--- src/rtl/timer_ctrl.sv ---
// timer_ctrl: prescaled up-counter timer with one-shot/periodic modes,
// one-cycle tick on expiry and a sticky interrupt flag.
module timer_ctrl #(
  parameter int WIDTH     = 8,
  parameter int PSC_WIDTH = 8
) (
  input  logic                 clk,
  input  logic                 rst,
  input  logic                 start,
  input  logic                 stop,
  input  logic                 mode,
  input  logic [WIDTH-1:0]     period,
  input  logic [PSC_WIDTH-1:0] prescale,
  input  logic                 irq_clr,
  output logic                 busy,
  output logic [WIDTH-1:0]     cnt,
  output logic                 tick,
  output logic                 irq
);

  typedef enum logic [1:0] {
    IDLE = 2'd0,
    RUN  = 2'd1,
    DONE = 2'd2
  } state_t;

  state_t               state_q, state_d;
  logic [WIDTH-1:0]     cnt_q, cnt_d;
  logic [PSC_WIDTH-1:0] psc_q, psc_d;
  logic [WIDTH-1:0]     per_q, per_d;
  logic [PSC_WIDTH-1:0] pre_q, pre_d;
  logic                 mode_q, mode_d;
  logic                 busy_q, busy_d;
  logic                 tick_q, tick_d;
  logic                 irq_q, irq_d;

  logic                 run;
  logic                 step;
  logic                 at_end;
  logic                 expire;

  // Counting qualifiers: a step happens when the prescaler wraps,
  // and an expiry when that step lands on the terminal count.
  always_comb begin
    run    = (state_q == RUN);
    step   = run && (psc_q == pre_q);
    at_end = (cnt_q == per_q);
    expire = step && at_end;
  end

  // Next-state: stop beats start, start beats counting.
  always_comb begin
    state_d = state_q;
    cnt_d   = cnt_q;
    psc_d   = psc_q;
    per_d   = per_q;
    pre_d   = pre_q;
    mode_d  = mode_q;
    tick_d  = 1'b0;
    irq_d   = irq_q & ~irq_clr;
    if (stop) begin
      if (run) begin
        state_d = IDLE;
      end
    end else if (start) begin
      per_d   = period;
      pre_d   = prescale;
      mode_d  = mode;
      cnt_d   = '0;
      psc_d   = '0;
      state_d = RUN;
    end else if (run) begin
      if (step) begin
        psc_d = '0;
        if (expire) begin
          tick_d = 1'b1;
          irq_d  = 1'b1;
          unique case (1'b1)
            mode_q:  cnt_d   = '0;
            !mode_q: state_d = DONE;
          endcase
        end else begin
          cnt_d = cnt_q + WIDTH'(1);
        end
      end else begin
        psc_d = psc_q + PSC_WIDTH'(1);
      end
    end
    busy_d = (state_d == RUN);
  end

  // State and registered outputs; rst clears everything at once.
  always_ff @(posedge clk or posedge rst) begin
    if (rst) begin
      state_q <= IDLE;
      cnt_q   <= '0;
      psc_q   <= '0;
      per_q   <= '0;
      pre_q   <= '0;
      mode_q  <= 1'b0;
      busy_q  <= 1'b0;
      tick_q  <= 1'b0;
      irq_q   <= 1'b0;
    end else begin
      state_q <= state_d;
      cnt_q   <= cnt_d;
      psc_q   <= psc_d;
      per_q   <= per_d;
      pre_q   <= pre_d;
      mode_q  <= mode_d;
      busy_q  <= busy_d;
      tick_q  <= tick_d;
      irq_q   <= irq_d;
    end
  end

  assign busy = busy_q;
  assign cnt  = cnt_q;
  assign tick = tick_q;
  assign irq  = irq_q;

endmodule

--- config.mk ---
export PLATFORM = ihp-sg13g2
export DESIGN_NAME = timer_ctrl
export DESIGN_NICKNAME = d
export VERILOG_FILES = /design/src/rtl/timer_ctrl.sv
export SDC_FILE = /design/constraint.sdc
export NUM_CORES = 1
export LEC_CHECK = 0
export BUFFER_PORTS_ARGS = -buffer_cell sg13g2_buf_2
export CAP_MARGIN = 20
export CORE_MARGIN = 30
export CORE_UTILIZATION = 35
export CTS_BUF_LIST = sg13g2_buf_8
export DETAILED_ROUTE_END_ITERATION = 8
export GPL_ROUTABILITY_DRIVEN = 1
export PLACE_DENSITY_LB_ADDON = 0.2
export SLEW_MARGIN = 0
export SYNTH_ARGS = -nofsm -noshare
export SYNTH_HDL_FRONTEND = slang
export SYNTH_SLANG_ARGS = --single-unit
--- constraint.sdc ---
create_clock -name clk -period 3.46 [get_ports clk]
set_input_delay 0 -clock clk [delete_from_list [all_inputs] [get_ports clk]]
set_output_delay 0 -clock clk [all_outputs]
set_load 0.01 [all_outputs]
==> results.py, run 1 <==
metrics = {
    "status": {
        "status": "finished, final reports clean",
    },
    "sta": {
        "setup_tns_ns": 0,
        "max_fanout_violation_count": 0,
        "finalWorstSetupSlack_ns": 2.062,
        "actual_slew_at_the_worst_max_slew_pin_ns": 0.4060,
        "whs_ns": 0.01721,
        "timing.fmax_mhz": 715.1,
        "finalHoldViolCount": 0,
        "fin_worst_skew_ns": 0.002310,
        "final-setup-viol-count": 0,
        "grt_setup_unrepaired": "no",
        "fin_crit_ns": 1.398,
        "finalCritPeriodShare_pct": 40.42,
        "timing.slew.headroom_pct": 83.81,
        "final-max-slew-violation-count": 0,
    },
    "finish": {
        "design_area_mm2": 0.003943,
        "filler_cells_inserted": 614,
        "finalCoreUtilization_pct": 40.77,
        "antenna_cells": 0,
        "layout.area.seq_mm2": 0.001862,
        "instances_no_fill": 223,
        "final_net_count": 245,
        "syn_to_final_growth_pct": 15.59,
        "multiInputGateArea_mm2": 0.001477,
        "drive_above_1_share_pct": 20.18,
    },
    "yosys": {
        "dominant_combinational_cell_family_by_area_after_synthesis": "simple AND/OR/NAND/NOR gates",
        "postSynthCellCount": 177,
        "post_synth_mux_area_share_pct": 9.043,
        "synth_xor_xnor_area_share_pct": 9.788,
        "ys_warn_count": 1,
        "synth.ff_latch_count": 38,
        "synth_fp_nets": 199,
        "complex_gate_fraction_of_the_synthesized_area_pct": 6.859,
        "syn_area_per_cell_um2": 19.27,
        "netlist_area_mm2": 0.003411,
        "post_synth_num_cell_types": 28,
        "synth_simple_gate_area_share_pct": 17.61,
        "sequential_area_share_after_synthesis_pct": 54.58,
    },
    "critical_path": {
        "cp_max_fo": 6,
        "cp.arrival_ns": 1.44,
        "end_kind": "register",
        "worst_ep_required_time_ns": 3.50,
        "setup.worst_path.start_class": "register",
        "reg2regPathDepth": 6,
        "critPathKind": "reg2reg",
    },
    "detailed_routing": {
        "drc": 0,
        "postRouteAntennaNets": 0,
        "totalWireLength_um": 6088,
        "wire_per_inst_um": 27.30,
        "drt_pre_antenna_iters": 4,
        "initialDrtViolationCount": 73,
        "route.detailed.vias_per_inst": 6.000,
        "detailroute.via_count": 1338,
    },
    "clock_network": {
        "root_buffer": "sg13g2_buf_8",
        "htree_levels": 3,
        "clkSinkCount": 38,
        "cts_made_buffers": 9,
        "cts.repair_timing.setup_buffer_count": 0,
        "post_cts_resized": 0,
        "cts_tree": "done",
        "insertion_delay_ns": 0.17,
        "clkSlewWorstSetupHoldPaths_ns": 0.03,
        "cts-hold-fix-buffers": 0,
        "clock_tree.buffer_depth": 2,
    },
    "worst_hold_path": {
        "worst_hold_path.num_cells": 2,
        "hold_path.class": "in2reg",
    },
    "floorplanning": {
        "core_area_mm2": 0.009671,
        "num_rows": 26,
        "floorplan.die_area_mm2": 0.02519,
        "floorplan.tapcells": 0,
        "initial_utilization_pct": 35.27,
        "die-width_um": 158.7,
        "num_io_pins": 33,
        "die_extent_in_y_um": 158.7,
    },
    "pwr": {
        "power_density_mw_per_mm2": 266.9,
        "max-vdd-ir-drop_v": 0.002087,
        "design_power_total_mw": 1.052,
        "power_leakage_nw": 375.3,
    },
    "place": {
        "hpwl_um": 4766,
        "place_area_mm2": 0.003720,
        "buffer_ports.inserted": 32,
        "preCtsSetupSlack_ns": 2.073,
        "dp_cells": 212,
        "place.gp.congestion": 0.5000,
    },
    "grt": {
        "grt_antenna_before_repair": 0,
        "pin_count_of_the_biggest_net_entering_global_routing": 9,
        "grt_first_pass_wirelength_um": 9727,
        "aggregate_global_routing_overflow": 0,
        "vias_in_the_first_global_route": 1458,
        "track_usage_pct": 3.510,
    },
    "job": {
        "number_of_max_capacitance_violations_reported": 0,
    },
}
[path summary, 6_finish.rpt]
| kind | endpoint | startpoint | slack (ns) |
|---|---|---|---|
| hold reg to reg | irq$_DFF_PP0_ | irq$_DFF_PP0_ | 0.30 |
| hold / removal | pre_q[5]$_DFFE_PP0P_ | prescale[5] | 0.02 |
| setup reg to reg | cnt[4]$_DFFE_PP0P_ | psc_q[3]$_DFFE_PP0P_ | 2.06 |
| min in group asynchronous | cnt[0]$_DFFE_PP0P_ | rst | 0.15 |
| setup / recovery | cnt[4]$_DFFE_PP0P_ | psc_q[3]$_DFFE_PP0P_ | 2.06 |
| max in group asynchronous | state_q[1]$_DFF_PP0_ | rst | 2.77 |
[critical path, cell delays in order, from the launching register on]
cell	delay (ns)
sg13g2_dfrbpq_1	0.22
sg13g2_xnor2_1	0.12
sg13g2_nand3_1	0.12
sg13g2_nor4_2	0.26
sg13g2_nand3b_1	0.31
sg13g2_or3_1	0.21
sg13g2_o21ai_1	0.04
[cells by family (layout without fill, tap and decap cells)]
logic type / count (synthesis) / in the layout
compound gates: 23 / 23
xor+xnor: 23 / 23
buf+inv: 11 / 57
flops: 38 / 38
mux: 17 / 17
simple gates: 65 / 65
[flip-flops by register name, indices dropped and copies added (netlist names)]
signal	cells
psc_q	8
tick	1
per_q	8
irq	1
cnt	8
mode_q	1
busy	1
state_q	2
pre_q	8
[area by class of cell]
| cell class | count | share of cell area, % |
|---|---|---|
| sequential | 38 | 47.22 |
| inverter | 6 | 0.8283 |
| multi-input combinational | 128 | 37.46 |
| clock inverter | 2 | 0.2761 |
| clock buffer | 9 | 5.384 |
| timing repair buffer | 40 | 8.836 |
[cells in the final DEF (no fill, tap or decap)]
cell type,synthesis,layout
sg13g2_a21o_1,4,4
sg13g2_a21oi_1,5,5
sg13g2_a21oi_2,1,1
sg13g2_a22oi_1,3,3
sg13g2_and2_1,3,3
sg13g2_and4_1,2,2
sg13g2_buf_1,3,8
sg13g2_buf_2,2,32
sg13g2_buf_8,0,9
sg13g2_dfrbpq_1,38,38
sg13g2_inv_1,6,8
sg13g2_mux2_1,17,17
sg13g2_nand2_1,11,11
sg13g2_nand2_2,1,1
sg13g2_nand2b_1,7,7
sg13g2_nand3_1,8,8
sg13g2_nand3b_1,2,2
sg13g2_nand4_1,3,3
sg13g2_nor2_1,12,12
sg13g2_nor2b_1,2,2
sg13g2_nor2b_2,1,1
sg13g2_nor3_1,5,5
sg13g2_nor4_1,4,4
sg13g2_nor4_2,1,1
sg13g2_o21ai_1,10,10
sg13g2_or2_1,2,2
sg13g2_or3_1,1,1
sg13g2_xnor2_1,9,9
sg13g2_xor2_1,14,14
[power by group]
group          internal (mW)  switching, mW
logic                 0.0468         0.0374
registers              0.638         0.0210
clock network          0.192          0.116
[cell usage after synthesis, drive strengths merged]
master | number | area share (%)
a21o | 4 | 1.5
a21oi | 6 | 1.8
a22oi | 3 | 0.95
and2 | 3 | 0.80
and4 | 2 | 0.85
buf | 5 | 1.2
dfrbpq | 38 | 55
inv | 6 | 0.96
mux2 | 17 | 9.0
nand2 | 12 | 2.7
nand2b | 7 | 1.9
nand3 | 8 | 2.1
nand3b | 2 | 0.74
nand4 | 3 | 0.96
nor2 | 12 | 2.6
nor2b | 3 | 0.90
nor3 | 5 | 1.3
nor4 | 5 | 1.9
o21ai | 10 | 2.7
or2 | 2 | 0.53
or3 | 1 | 0.37
xnor2 | 9 | 3.8
xor2 | 14 | 6.0
[metal layers]
metal | global-route usage, % | routed length (um) | vias to the layer above
Metal5 | 0 | 0 | -
Metal2 | 8.041 | 3082 | 597
Metal3 | 6.182 | 2964 | 6
Metal4 | 0 | 41 | 0
Metal1 | - | - | 735
No activity file was read; power rests on OpenSTA's default activity.
==> run 2, diff against run 1 <==
==> constraint.sdc (replaced) <==
create_clock -name clk -period 1.4 [get_ports clk]
set_input_delay 0 -clock clk [delete_from_list [all_inputs] [get_ports clk]]
set_output_delay 0 -clock clk [all_outputs]
set_load 0.01 [all_outputs]
==> run 2 against run 1 <==
Compared with the run above:
- sequential power increased by 150%
- total power rose by 150%
- critical path depth grew 1
- cell area grew 2.6%
- global-route usage fell by 0.10 points
- register-to-register slack worse by 1.9 ns
- via count is 1.5% higher
- hold slack gained 0.00087 ns
- clock-buffer cell count is the same
- combinational power rose to 2.7 times the previous value
- clock power is 150% higher
- wire length is 1.4% higher
==> results.py, run 2 (same netlist as run 1, synthesis figures left out) <==
metrics = {
    "status": {
        "status": "finished, final reports clean",
    },
    "grt": {
        "vias_in_the_first_global_route": 1402,
        "grt.metal3_usage_pct": 6.101,
        "globalRoute.busiestLayer": "Metal2",
        "grt_first_pass_wirelength_um": 9367,
        "grt_antenna_before_repair": 0,
        "aggregate_global_routing_overflow": 0,
        "track_usage_pct": 3.406,
        "grt_util_metal4_pct": 0,
        "pin_count_of_the_biggest_net_entering_global_routing": 9,
        "metal2_resource_use_gr_pct": 7.672,
    },
    "sta": {
        "timing.slew.headroom_pct": 89.37,
        "timing.fmax_mhz": 791.9,
        "setup_tns_ns": 0,
        "max_fanout_violation_count": 0,
        "fin_crit_ns": 1.263,
        "finalHoldViolCount": 0,
        "fin_worst_skew_ns": 0.002185,
        "final-max-slew-violation-count": 0,
        "final-setup-viol-count": 0,
        "actual_slew_at_the_worst_max_slew_pin_ns": 0.2667,
        "finalCritPeriodShare_pct": 90.20,
        "whs_ns": 0.01808,
        "grt_setup_unrepaired": "no",
    },
    "detailed_routing": {
        "initialDrtViolationCount": 49,
        "postRouteAntennaNets": 0,
        "drc": 0,
        "totalWireLength_um": 6173,
        "wire_per_inst_um": 26.38,
        "drt_pre_antenna_iters": 4,
        "route.detailed.vias_per_inst": 5.803,
        "detailroute.via_count": 1358,
    },
    "finish": {
        "most-common-layout-cells": "sg13g2_dfrbpq_1, sg13g2_buf_2, sg13g2_mux2_1",
        "final_common_cell": "sg13g2_dfrbpq_1",
        "antenna_cells": 0,
        "drive_above_1_share_pct": 20.94,
        "final_net_count": 256,
        "syn_to_final_growth_pct": 18.56,
        "finalCoreUtilization_pct": 41.82,
        "filler_cells_inserted": 608,
    },
    "critical_path": {
        "setup.worst_path.start_class": "register",
        "critical_path_buffers_and_inverters": 1,
        "critPathKind": "reg2reg",
        "cp_max_fo": 4,
        "cpPeakStageDelay_ns": 0.25,
        "cp.arrival_ns": 1.32,
        "worstPathCellList": "xnor2_1, nand3_1, nor4_2, nand3b_1, buf_1, nor3_1, a21o_1",
        "end_kind": "register",
        "critical_path_s_top_delay_family": "simple AND/OR/NAND/NOR gates",
        "master_of_the_slowest_instance_on_the_critical_path": "sg13g2_nor4_2",
        "worst_ep_required_time_ns": 1.45,
    },
    "floorplanning": {
        "num_io_pins": 33,
        "floorplan.tapcells": 0,
        "die_extent_in_y_um": 158.7,
        "initial_utilization_pct": 35.27,
        "num_rows": 26,
        "core_area_mm2": 0.009671,
        "die-width_um": 158.7,
        "floorplan.die_area_mm2": 0.02519,
    },
    "clock_network": {
        "clkSlewWorstSetupHoldPaths_ns": 0.03,
        "cts_tree": "done",
        "root_buffer": "sg13g2_buf_8",
        "htree_levels": 3,
        "clkSinkCount": 38,
        "clock_tree.buffer_depth": 2,
        "cts_made_buffers": 9,
        "insertion_delay_ns": 0.17,
    },
    "place": {
        "place.gp.congestion": 0.5008,
        "hpwl_um": 4845,
        "buffer_ports.inserted": 32,
    },
    "pwr": {
        "internal_power_mw": 2.176,
        "comb_power_share_pct": 8.8,
        "switchingPower_mw": 0.4323,
        "net_switching_share_of_the_total_power_pct": 16.57,
        "power_leakage_nw": 368.3,
        "power.sequential.fraction_pct": 62.1,
        "max-vdd-ir-drop_v": 0.006967,
        "clock_power_share_pct": 29.1,
        "power_density_mw_per_mm2": 645.0,
    },
    "worst_hold_path": {
        "hold_path.class": "in2reg",
    },
    "job": {
        "number_of_max_capacitance_violations_reported": 0,
    },
}
[run 2: cell count changes in the layout (fill, tap and decap cells not counted)]
cell and change:
sg13g2_nor4_1 -1, sg13g2_buf_2 +2, sg13g2_nor4_2 +1, sg13g2_buf_4 +1
sg13g2_buf_1 +8
[run 2: routing by layer]
metal   part of all wire, %  routed length (um)
Metal5                    0                   0
Metal4                 0.66                  41
Metal3                   50                3075
Metal2                   49                3055
[run 2: worst register-to-register path, stage delays in order, from the launching register on]
cell,delay [ns]
sg13g2_dfrbpq_1,0.21
sg13g2_xnor2_1,0.12
sg13g2_nand3_1,0.12
sg13g2_nor4_2,0.25
sg13g2_nand3b_1,0.14
sg13g2_buf_1,0.11
sg13g2_nor3_1,0.11
sg13g2_a21o_1,0.09
[run 2: cell type report]
class | instances | area, um^2 | area share, %
Clock buffer | 9 | 212.3 | 5.249
Clock inverter | 2 | 10.89 | 0.2692
Inverter | 6 | 32.66 | 0.8075
Multi-Input combinational cell | 128 | 1488 | 36.79
Sequential cell | 38 | 1862 | 46.03
Timing Repair Buffer | 51 | 439.1 | 10.86
[run 2: final timing paths]
path,start,endpoint,slack [ns],cells past startpoint
worst max-delay path,psc_q[6]$_DFFE_PP0P_,cnt[3]$_DFFE_PP0P_,0.14,7
worst min-delay path,prescale[6],pre_q[6]$_DFFE_PP0P_,0.02,2
worst min register to register,irq$_DFF_PP0_,irq$_DFF_PP0_,0.30,2
worst max register to register,psc_q[6]$_DFFE_PP0P_,cnt[3]$_DFFE_PP0P_,0.14,7
min in group asynchronous,rst,per_q[4]$_DFFE_PP0P_,0.17,2
max in group asynchronous,rst,pre_q[4]$_DFFE_PP0P_,0.86,4
[run 2: power groups by stage]
stage | combinational [mW] | sequential, mW | clock, mW
after floorplan | 0.153 | 1.63 | 0
after global placement | 0.227 | 1.63 | 0
after detailed placement | 0.227 | 1.64 | 0
after CTS | 0.227 | 1.62 | 0.777
after global routing | 0.253 | 1.63 | 0.827
final | 0.229 | 1.62 | 0.758
[run 2: repair_timing]
item / in CTS / in global routing
setup buffers: 0 / 2
hold buffers: 0 / 0
resized for setup: 0 / 1
endpoints found under the setup margin: 0 / 9
hold endpoints to repair: 0 / 0
[run 2: metrics by stage]
stage / cells / worst slack [ns] / instance area (um^2) / total power [mW]
finish: 234 / 0.1372 / 4044 / 2.609
global route: 234 / 0.003136 / 4044 / 2.710
CTS: 232 / 0.03397 / 4012 / 2.629
detailed placement: 221 / 0.03507 / 3788 / 1.862
global placement: 221 / 0.05430 / 3788 / 1.861
floorplan: 177 / 0.2148 / 3411 / 1.782
